## src/rtl/dffc_share_arbiter.sv

```systemverilog
// dffc_share_arbiter: round-robin arbiter sharing one clear/preset register between four requesters.
// Define REGBANK_FIXED_PRIO_EN for fixed priority (requester 0 highest) instead of round-robin.
module dffc_share_arbiter #(
    parameter int WIDTH = 4
) (
    input  logic                 clk,
    input  logic                 clr,
    input  logic [3:0]           req,
    input  logic [7:0]           op,
    input  logic [4*WIDTH-1:0]   din,
    output logic [3:0]           gnt,
    output logic [3:0]           ack,
    output logic                 busy,
    output logic [1:0]           owner,
    output logic [WIDTH-1:0]     q,
    output logic [WIDTH-1:0]     qnot
);
    typedef enum logic [1:0] {IDLE, GRANT, ACK} state_t;
    state_t state;
    logic [1:0] ptr, win, cmd;
    logic [WIDTH-1:0] lane, q_next;

    // Scan downward so the requester closest to ptr is the last (winning) assignment.
    always_comb begin
        win = ptr;
        for (int k = 3; k >= 0; k--)
            if (req[ptr + 2'(k)]) win = ptr + 2'(k);
    end

    assign cmd    = op[2*owner +: 2];
    assign lane   = din[WIDTH*owner +: WIDTH];
    assign q_next = cmd == 2'b00 ? lane : cmd == 2'b01 ? '0 : cmd == 2'b10 ? '1 : q;
    assign busy   = state != IDLE;
    assign qnot   = ~q;

`ifdef REGBANK_FIXED_PRIO_EN
    assign ptr = 2'd0;
`else
    always_ff @(posedge clk or negedge clr) begin
        if (!clr)
            ptr <= 2'd0;
        else if (state == ACK)
            ptr <= owner + 2'd1;
    end
`endif

    always_ff @(posedge clk or negedge clr) begin
        if (!clr) begin
            state <= IDLE;
            gnt   <= '0;
            ack   <= '0;
            owner <= '0;
            q     <= '0;
        end else begin
            case (state)
                IDLE: if (|req) begin
                    state <= GRANT;
                    gnt   <= 4'b0001 << win;
                    owner <= win;
                end
                GRANT: if (req[owner]) begin
                    state <= ACK;
                    q     <= q_next;
                    ack   <= 4'b0001 << owner;
                end else begin
                    state <= IDLE;
                    gnt   <= '0;
                end
                default: begin
                    state <= IDLE;
                    gnt   <= '0;
                    ack   <= '0;
                end
            endcase
        end
    end
endmodule

```

## config.mk

```make
export PLATFORM = ihp-sg13g2
export DESIGN_NAME = dffc_share_arbiter
export DESIGN_NICKNAME = d
export VERILOG_FILES = /design/src/rtl/dffc_share_arbiter.sv
export SDC_FILE = /design/constraint.sdc
export NUM_CORES = 1
export LEC_CHECK = 0
export ABC_AREA = 1
export BUFFER_PORTS_ARGS = -buffer_cell sg13g2_buf_4
export CELL_PAD_IN_SITES_DETAIL_PLACEMENT = 2
export CELL_PAD_IN_SITES_GLOBAL_PLACEMENT = 2
export CORE_MARGIN = 20
export CORE_UTILIZATION = 31
export DETAILED_ROUTE_END_ITERATION = 10
export PLACE_DENSITY_LB_ADDON = 0.1
export SYNTH_ARGS = -nofsm -noshare
export SYNTH_HDL_FRONTEND = slang
export SYNTH_SLANG_ARGS = --single-unit
```

## constraint.sdc

```tcl
create_clock -name clk -period 2.5 [get_ports clk]
set_input_delay 0 -clock clk [delete_from_list [all_inputs] [get_ports clk]]
set_output_delay 0 -clock clk [all_outputs]
set_load 0.1 [all_outputs]
```

==> run summary, run 1 <==
Status -> completed
Worst hold margin -> 0.137 ns
Pre-Repair DR Iteration Count -> 3
Worst path max stage delay -> 0.21 ns
Yosys top cell area share -> 0.423
Unrepaired setup endpoints after global routing -> false
Area growth syn-to-layout -> 37.1%
Leakage power -> 220 nW
Critical Setup Path Class -> flop to flop
First-pass GRT wire length -> 9500 um
Syn Area/Cell -> 13.5 um^2
Switching Power -> 1.00 mW
Setup violations, final -> 0
Slew Viols, Final -> 0
Detailed Route Iter0 Violations -> 35
Synthesis-stage register bit count -> 18
Synth Flop Type -> dfrbpq_1
FMAX -> 0.754 GHz
Top cells by area, synth -> dfrbpq_1 (42%), nand2_1 (14%), a22oi_1 (5.7%), nand3_1 (4.8%), nor2_1 (4.5%)
Root buffer cell -> buf_4
Post-Synthesis Cells -> 154
Commonest cells in the netlist -> nand2_1 (41), dfrbpq_1 (18), inv_1 (14)
Reg power frac -> 0.316
Layout cell share with drive strength beyond 1 -> 0.335
Max-Cap Viols -> 0
Mapped cell area -> 2080 um^2
Cell family with most CP delay -> simple AND/OR/NAND/NOR gates
Post-cts hold buffer count -> 1
Worst VDD drop -> 9470 uV
Worst slew margin -> 0.893
Worst Setup SP -> ptr[0]$_DFFE_PN0P_
FF-to-FF path depth -> 12
Core area -> 6170 um^2
Final wirelength -> 6240 um
Pwr Total -> 1.98 mW
Critical Path Source Type -> flop
# Taps -> 0
Final Hold Fails -> 0
CP endpoint kind -> flop
Crit path depth -> 12
Logic pwr share -> 0.609
Largest net degree at the start of global routing -> 9
Syn Nets -> 184
All-Layer GR Usage -> 0.0597
Most frequent cell after synthesis -> nand2_1
Cell-internal power -> 0.981 mW
Setup Fix Bufs, Post-CTS -> 0
Hold path cells -> 5
Vias/cell -> 5.68
Critical path, cell by cell -> buf_1 -> inv_4 -> nand2_1 -> nand2_1 -> nand2_1 -> nor2b_2 -> nand2_2 -> nand2_2 -> nand2_1 -> nand2_2 -> nand3_1 -> nand2_1
CTS H-tree depth -> 2
GP Congestion -> 0.564
Worst Path Arrival -> 1.39 ns
Worst hold path class -> primary input to flop
Post-CTS sizing -> 0
Post-layout net count -> 242
Ys Warns -> 1
Remaining routing DRC violations -> 0
Peak fanout along the critical path -> 7
CP most frequent cell -> nand2_1
Sequential cell area fraction in the yosys report -> 0.423
Chip height -> 122 um
Clock Path Buffers -> 2
Ports -> 49
Crit path required time -> 2.57 ns
Worst-Margin Slew -> 0.269 ns
Chip width -> 122 um
Port bufs -> 48
Total CTS buffers -> 5
Detail Route Antenna Nets -> 0
Die area -> 14900 um^2
Max-fanout violation count -> 0
Setup TNS -> 0 ns
Initial antenna violation count -> 0
Clock latency on the worst-skew pair -> 0.19 ns
Vias in the first global route -> 1400
Period utilization -> 0.531
Power per Cell Area -> 694 nW/um^2
FP Rows -> 20
Fin crit period -> 1.33 ns
Pre-CTS setup slack -> 1.22 ns
Total grt overflow -> 0
HPWL Detailed -> 5230 um
Worst hold start -> din[14]
Post-route setup slack -> 1.17 ns
Post-route clock skew -> 0.00682 ns
Routed vias -> 1204
Yosys cell types -> 23
Clk slew on worst S/H paths -> 0.05 ns
Slowest stage cell on the critical path -> dfrbpq_1
Clk pwr share -> 0.075
Sw frac -> 0.505
Post-synth top area cell -> dfrbpq_1
# diodes -> 0
Initial Utilization -> 0.338
CTS tree -> built
Wirelength per Cell -> 29.4 um
Clock sinks -> 18
WP buf/inv -> 2
Launch instance of the worst register-to-register path -> ptr[0]$_DFFE_PN0P_
==> final timing paths <==
kind / to / slack, ns
worst min-delay path: q[2]$_DFFE_PN0P_ / 0.14
worst max-delay path: gnt[0]$_DFFE_PN0P_ / 1.17
worst max register to register: gnt[0]$_DFFE_PN0P_ / 1.17
max in group asynchronous: ack[2]$_DFFE_PN0P_ / 1.84
worst min register to register: ack[0]$_DFFE_PN0P_ / 0.30
min in group asynchronous: q[0]$_DFFE_PN0P_ / 0.37
==> per-layer routing <==
| metal | part of all wire | vias up | wire, um | track usage |
|---|---|---|---|---|
| Metal1 | - | 640 | - | - |
| Metal5 | 0 | - | 0 | 0 |
| Metal3 | 0.42 | 4 | 2600 | 0.0903 |
| Metal4 | 0.0019 | 0 | 12 | 0 |
| Metal2 | 0.58 | 560 | 3620 | 0.156 |
==> through the flow <==
stage / util / cell area (um^2) / std cells
3_3_place_gp: 0.447 / 2760 / 204
4_1_cts: 0.463 / 2860 / 212
2_1_floorplan: - / 2080 / 154
6_report: 0.463 / 2860 / 212
5_1_grt: 0.463 / 2860 / 212
3_5_place_dp: 0.447 / 2760 / 204
==> sequential cells by signal, summed over array words and instances, names as in the netlist <==
name and count:
ack 4, gnt 4, owner 2, ptr 2, q 4, state 2
==> worst min-delay path, cell delays in order <==
cell and delay, ns:
buf_4 0.06, a22oi_1 0.05, nand3_1 0.05, nand2_1 0.06
o21ai_1 0.04
==> cells by family (layout without fill, tap and decap cells) <==
group,after synthesis,after routing,share of synthesized area
xor+xnor,2,2,0.0139
flops,18,18,0.423
simple gates,86,86,0.342
compound gates,31,31,0.153
buf+inv,17,75,0.0671
==> final cells by class <==
class | count | area [um^2]
sequential | 18 | 882
clock buffer | 5 | 72.6
timing repair buffer | 52 | 735
multi-input combinational | 119 | 1060
inverter | 16 | 94.3
fill | 425 | 3310
clock inverter | 2 | 10.9
==> power by group through the flow <==
stage | logic (mW) | registers [mW] | clock network [mW]
global route | 1.30 | 0.637 | 0.165
floorplan | 0.634 | 0.887 | 0
detailed placement | 1.21 | 0.631 | 0
CTS | 1.22 | 0.628 | 0.156
finish | 1.21 | 0.627 | 0.149
global placement | 1.18 | 0.627 | 0
==> cell usage in the layout (no fill, tap or decap), types with 2 or more instances in the layout <==
cell type | synthesis | final
a21oi_1 | 6 | 6
a21o_1 | 2 | 2
dfrbpq_1 | 18 | 18
inv_1 | 14 | 16
a22oi_1 | 11 | 11
nand2_1 | 41 | 41
o21ai_1 | 10 | 10
nor2_2 | 4 | 4
nand3_1 | 11 | 11
buf_1 | 0 | 3
nor2_1 | 13 | 13
nand2_2 | 8 | 8
nor3_1 | 2 | 2
nor2b_1 | 2 | 2
a21oi_2 | 2 | 2
buf_4 | 0 | 53
nor2b_2 | 2 | 2
Power figures use the tool's default switching activity.
==> inputs of run 2 (changes only) <==
CORE_UTILIZATION = 29   (was 31)
clock period = 1.3 ns   (was 2.5 ns; I/O delays follow)
==> run summary, run 2 (synthesized netlist as in run 1, its figures left out) <==
Slew Viols, Final -> 0 (unchanged)
Chip height -> 125 um (+2.3%)
Worst VDD drop -> 10900 uV (+15%)
Worst hold margin -> 0.120 ns (-0.0172 ns)
Worst Path Arrival -> 1.23 ns (-0.16 ns)
Vias in the first global route -> 1387 (-0.93%)
Largest registers -> ack: 4 flops, gnt: 4 flops, q: 4 flops
Die area -> 15600 um^2 (+4.6%)
Chip width -> 125 um (+2.3%)
Worst hold path class -> primary input to flop
Final wirelength -> 6280 um (+0.69%)
Unrepaired setup endpoints after global routing -> false
Pwr Total -> 3.93 mW (+98%)
CP most frequent cell -> nand2_1
Total grt overflow -> 0 (unchanged)
Vias/cell -> 5.51 (-2.9%)
Max-fanout violation count -> 0 (unchanged)
Power per Cell Area -> 1310 nW/um^2 (+89%)
Largest net degree at the start of global routing -> 9 (unchanged)
Crit path required time -> 1.37 ns (-1.20 ns)
Layout cell share with drive strength beyond 1 -> 0.338 (+0.00281)
GP Congestion -> 0.498 (-12%)
FMAX -> 0.861 GHz (+14%)
DP Area -> 2770 um^2 (+0.46%)
Leakage power -> 243 nW (+11%)
Port bufs -> 48 (unchanged)
Critical Setup Path Class -> flop to flop
GR Layer Usage Metal2 -> 0.151 (-0.00596)
Initial Utilization -> 0.311 (-0.0270)
Post-layout net count -> 257 (+6.2%)
Max-Cap Viols -> 0 (unchanged)
Total CTS buffers -> 5 (unchanged)
Clk slew on worst S/H paths -> 0.05 ns (about the same)
Worst slew margin -> 0.893 (about the same)
CP endpoint kind -> flop
Pre-Repair DR Iteration Count -> 4 (+1)
Core area -> 6710 um^2 (+8.7%)
# diodes -> 0 (unchanged)
Routed vias -> 1257 (+4.4%)
Root buffer cell -> buf_4
Post-route clock skew -> 0.00632 ns (-0.000506 ns)
Most frequent cells in the layout -> buf_4 (54), nand2_1 (41), inv_1 (16), dfrbpq_1 (16), buf_1 (16)
Initial antenna violation count -> 0 (unchanged)
Clock latency on the worst-skew pair -> 0.19 ns (about the same)
CTS H-tree depth -> 2 (unchanged)
Pre-CTS setup slack -> 0.0628 ns (-1.16 ns)
GR peak layer -> Metal2
HPWL Detailed -> 5170 um (-1.2%)
Post-route cell area -> 2990 um^2 (+4.8%)
Final Hold Fails -> 0 (unchanged)
Detailed Route Iter0 Violations -> 77 (+120%)
Worst path max stage delay -> 0.19 ns (-0.02 ns)
Ports -> 49 (unchanged)
Clock sinks -> 18 (unchanged)
Setup TNS -> 0 ns (unchanged)
Setup violations, final -> 0 (unchanged)
GR Util Metal4 -> 0 (unchanged)
Period utilization -> 0.894 (+0.363)
Wirelength per Cell -> 27.6 um (-6.4%)
Status -> completed
Critical path, cell by cell -> buf_4 -> xnor2_1 -> nand2_1 -> a21oi_1 -> nand2b_1 -> nand2_2 -> nor2_2 -> nand3_1 -> nand2_1
Fin crit period -> 1.16 ns (-0.165 ns)
Most common cell after layout, fill and taps aside -> buf_4
Peak fanout along the critical path -> 8 (+1)
Remaining routing DRC violations -> 0 (unchanged)
CTS tree -> built
FP Rows -> 21 (+5.0%)
Metal3 usage in global routing -> 0.0817 (-0.00858)
Critical Path Source Type -> flop
Slowest stage cell on the critical path -> dfrbpq_1
First-pass GRT wire length -> 9630 um (+1.4%)
# Taps -> 0 (unchanged)
All-Layer GR Usage -> 0.0559 (-0.00380)
Worst-Margin Slew -> 0.269 ns (+0.000803 ns)
Detail Route Antenna Nets -> 0 (unchanged)
Post-route setup slack -> 0.138 ns (-1.04 ns)
Area growth syn-to-layout -> 43.7%
Clock Path Buffers -> 2 (unchanged)
## run 2: worst paths after layout
path	start	to	slack, ns	cells past startpoint
worst min-delay path	din[5]	q[1]$_DFFE_PN0P_	0.12	5
worst max register to register	ptr[0]$_DFFE_PN0P_	gnt[2]$_DFFE_PN0P_	0.14	9
max in group asynchronous	clr	gnt[3]$_DFFE_PN0P_	0.63	3
worst min register to register	ack[3]$_DFFE_PN0P_	ack[3]$_DFFE_PN0P_	0.30	2
worst max-delay path	ptr[0]$_DFFE_PN0P_	gnt[2]$_DFFE_PN0P_	0.14	9
min in group asynchronous	clr	state[1]$_DFFE_PN0P_	0.37	2
## run 2: per-layer routing
| layer | vias up | wire length (um) | share of wire |
|---|---|---|---|
| Metal5 | - | 0 | 0 |
| Metal3 | 12 | 2490 | 0.40 |
| Metal1 | 668 | - | - |
| Metal2 | 577 | 3730 | 0.59 |
| Metal4 | 0 | 66 | 0.011 |
## run 2: repair_timing
item	CTS	global route
hold buffers	1	0
gates resized for setup	0	2
endpoints found under the setup margin	0	4
endpoints found under the hold margin	2	0
setup buffers	0	14
## run 2: per-stage QoR
| step | std cells | utilization |
|---|---|---|
| CTS | 214 | 0.429 |
| floorplan | 154 | - |
| global route | 228 | 0.446 |
| global placement | 205 | 0.413 |
| finish | 228 | 0.446 |
| detailed placement | 205 | 0.413 |
## run 2: critical path, delay by kind of cell (launching register included)
kind | cells | cell delay [ns]
flip-flops | 1 | 0.19
XOR/XNOR | 1 | 0.15
AND/OR/NAND/NOR | 6 | 0.51
AO/OA/AOI/OAI | 1 | 0.08
buffers and inverters | 1 | 0.13
## run 2: power by group
part | switching (mW) | internal, mW | total, mW
sequential | 0.123 | 1.08 | 1.21
clock | 0.145 | 0.155 | 0.300
combinational | 1.68 | 0.749 | 2.42
## run 2: final cells by class
type                       instances  area (um^2)
inverter                          16         94.3
sequential                        18          885
clock buffer                       6         79.8
multi-input combinational        119         1070
clock inverter                     2         10.9
timing repair buffer              67          855
fill                             467         3710
==> inputs of run 3 (changes only) <==
CORE_UTILIZATION = 31   (was 29)
TNS_END_PERCENT = 30   (was default)
clock period = 1.4 ns   (was 1.3 ns; I/O delays follow)
==> run summary, run 3 (synthesized netlist as in run 1, its figures left out) <==
Die area -> 14900 um^2 (-4.4%)
Vias in the first global route -> 1452 (+4.7%)
Most common cell after layout, fill and taps aside -> buf_4
Remaining routing DRC violations -> 0 (unchanged)
Initial Utilization -> 0.338 (+0.0270)
CTS H-tree depth -> 2 (unchanged)
Power per Cell Area -> 1240 nW/um^2 (-5.6%)
Worst VDD drop -> 10600 uV (-2.1%)
Core area -> 6170 um^2 (-8.0%)
Pwr Total -> 3.55 mW (-9.5%)
Worst hold path class -> primary input to flop
Worst path max stage delay -> 0.29 ns (+0.10 ns)
Peak fanout along the critical path -> 8 (unchanged)
Largest net degree at the start of global routing -> 9 (unchanged)
Initial antenna violation count -> 0 (unchanged)
All-Layer GR Usage -> 0.0612 (+0.00528)
CP most frequent cell -> nand2_2
HPWL Detailed -> 5330 um (+3.2%)
Slew Viols, Final -> 0 (unchanged)
Max-Cap Viols -> 0 (unchanged)
Total CTS buffers -> 5 (unchanged)
Worst Path Arrival -> 1.38 ns (+0.15 ns)
Crit path required time -> 1.47 ns (+0.10 ns)
First-pass GRT wire length -> 9730 um (+1.0%)
Leakage power -> 219 nW (-10%)
Chip width -> 122 um (-2.2%)
Root buffer cell -> buf_4
GP Congestion -> 0.573 (+15%)
Clk slew on worst S/H paths -> 0.05 ns (about the same)
Multi-input logic area -> 1060 um^2 (-0.68%)
Clock latency on the worst-skew pair -> 0.19 ns (about the same)
Clock Path Buffers -> 2 (unchanged)
Critical Path Source Type -> flop
Slowest stage cell on the critical path -> dfrbpq_1
Post-layout util -> 0.465 (+0.0189)
Detail Route Antenna Nets -> 0 (unchanged)
Most frequent cells in the layout -> buf_4 (53), nand2_1 (41), dfrbpq_1 (18), inv_1 (16), nor2_1 (13)
Pre-Repair DR Iteration Count -> 4 (unchanged)
WP buf/inv -> 0 (-1)
Max-fanout violation count -> 0 (unchanged)
CTS tree -> built
Total grt overflow -> 0 (unchanged)
Ports -> 49 (unchanged)
Storage element area -> 882 um^2 (-0.41%)
Layout cell share with drive strength beyond 1 -> 0.332 (-0.00594)
Critical Setup Path Class -> flop to flop
Clock sinks -> 18 (unchanged)
Largest registers -> ack: 4 flops, gnt: 4 flops, q: 4 flops
Setup violations, final -> 0 (unchanged)
Wirelength per Cell -> 29.6 um (+7.5%)
Vias/cell -> 5.79 (+4.9%)
Routed vias -> 1238 (-1.5%)
Final wirelength -> 6340 um (+0.89%)
Worst-Margin Slew -> 0.248 ns (-0.0217 ns)
Status -> completed
Fillers -> 428 (-8.4%)
FMAX -> 0.764 GHz (-11%)
Chip height -> 122 um (-2.2%)
Post-route clock skew -> 0.00725 ns (+0.000935 ns)
Worst slew margin -> 0.901 (+0.00866)
CP endpoint kind -> flop
# diodes -> 0 (unchanged)
Detailed Route Iter0 Violations -> 61 (-21%)
Critical path, cell by cell -> nor2_2 -> a22oi_1 -> nand2_2 -> nand2_2 -> nand2_2 -> a21oi_2 -> nand3_1 -> nand2_1
Port bufs -> 48 (unchanged)
Cell family with most CP delay -> simple AND/OR/NAND/NOR gates
FP Rows -> 20 (-4.8%)
Setup Fix Bufs, Post-CTS -> 0 (unchanged)
Area growth syn-to-layout -> 37.8%
Setup TNS -> 0 ns (unchanged)
Unrepaired setup endpoints after global routing -> false
Period utilization -> 0.934 (+0.0406)
Fin crit period -> 1.31 ns (+0.146 ns)
Post-layout net count -> 244 (-5.1%)
Post-CTS sizing -> 0 (unchanged)
# Taps -> 0 (unchanged)
Post-cts hold buffer count -> 1 (unchanged)
Final Hold Fails -> 0 (unchanged)
-- run 3: final cells by class --
type / count / area share
Sequential cell: 18 / 0.307
Inverter: 16 / 0.0329
Timing Repair Buffer: 54 / 0.261
Clock buffer: 5 / 0.0253
Multi-Input combinational cell: 119 / 0.370
Clock inverter: 2 / 0.00379
-- run 3: power breakdown --
group,internal (mW),total (mW),switching (mW)
Sequential,1.00,1.13,0.134
Combinational,0.623,2.15,1.53
Clock,0.136,0.269,0.133
Total,1.76,3.55,1.80
-- run 3: through the flow --
step / instance area (um^2) / hold WS, ns / instances / setup slack, ns
after floorplan: 2080 / 0.0970 / 154 / 0.0169
after global placement: 2770 / 0.194 / 206 / 0.181
after detailed placement: 2770 / 0.198 / 206 / 0.161
after CTS: 2870 / 0.134 / 214 / 0.105
after global routing: 2870 / 0.154 / 214 / 0.00379
final: 2870 / 0.140 / 214 / 0.0918
-- run 3: metal layers --
metal,global-route usage,up-vias,wire (um),share of wire
Metal5,0,-,0,0
Metal4,0,0,56,0.0088
Metal3,0.0980,9,2740,0.43
Metal2,0.153,588,3540,0.56
Metal1,-,641,-,-
-- run 3: path summary, 6_finish.rpt --
| kind | start | to | slack [ns] | depth (start not counted) |
|---|---|---|---|---|
| worst max-delay path | owner[0]$_DFFE_PN0P_ | gnt[0]$_DFFE_PN0P_ | 0.09 | 8 |
| worst min-delay path | din[4] | q[0]$_DFFE_PN0P_ | 0.14 | 5 |
| worst max register to register | owner[0]$_DFFE_PN0P_ | gnt[0]$_DFFE_PN0P_ | 0.09 | 8 |
| worst min register to register | ack[0]$_DFFE_PN0P_ | ack[0]$_DFFE_PN0P_ | 0.30 | 2 |
| max in group asynchronous | clr | gnt[1]$_DFFE_PN0P_ | 0.72 | 3 |
| min in group asynchronous | clr | q[2]$_DFFE_PN0P_ | 0.38 | 2 |
-- run 3: worst min-delay path, delay by kind of cell --
family	cells	cell delay [ns]
compound gates	2	0.10
simple gates	2	0.11
buf+inv	1	0.06
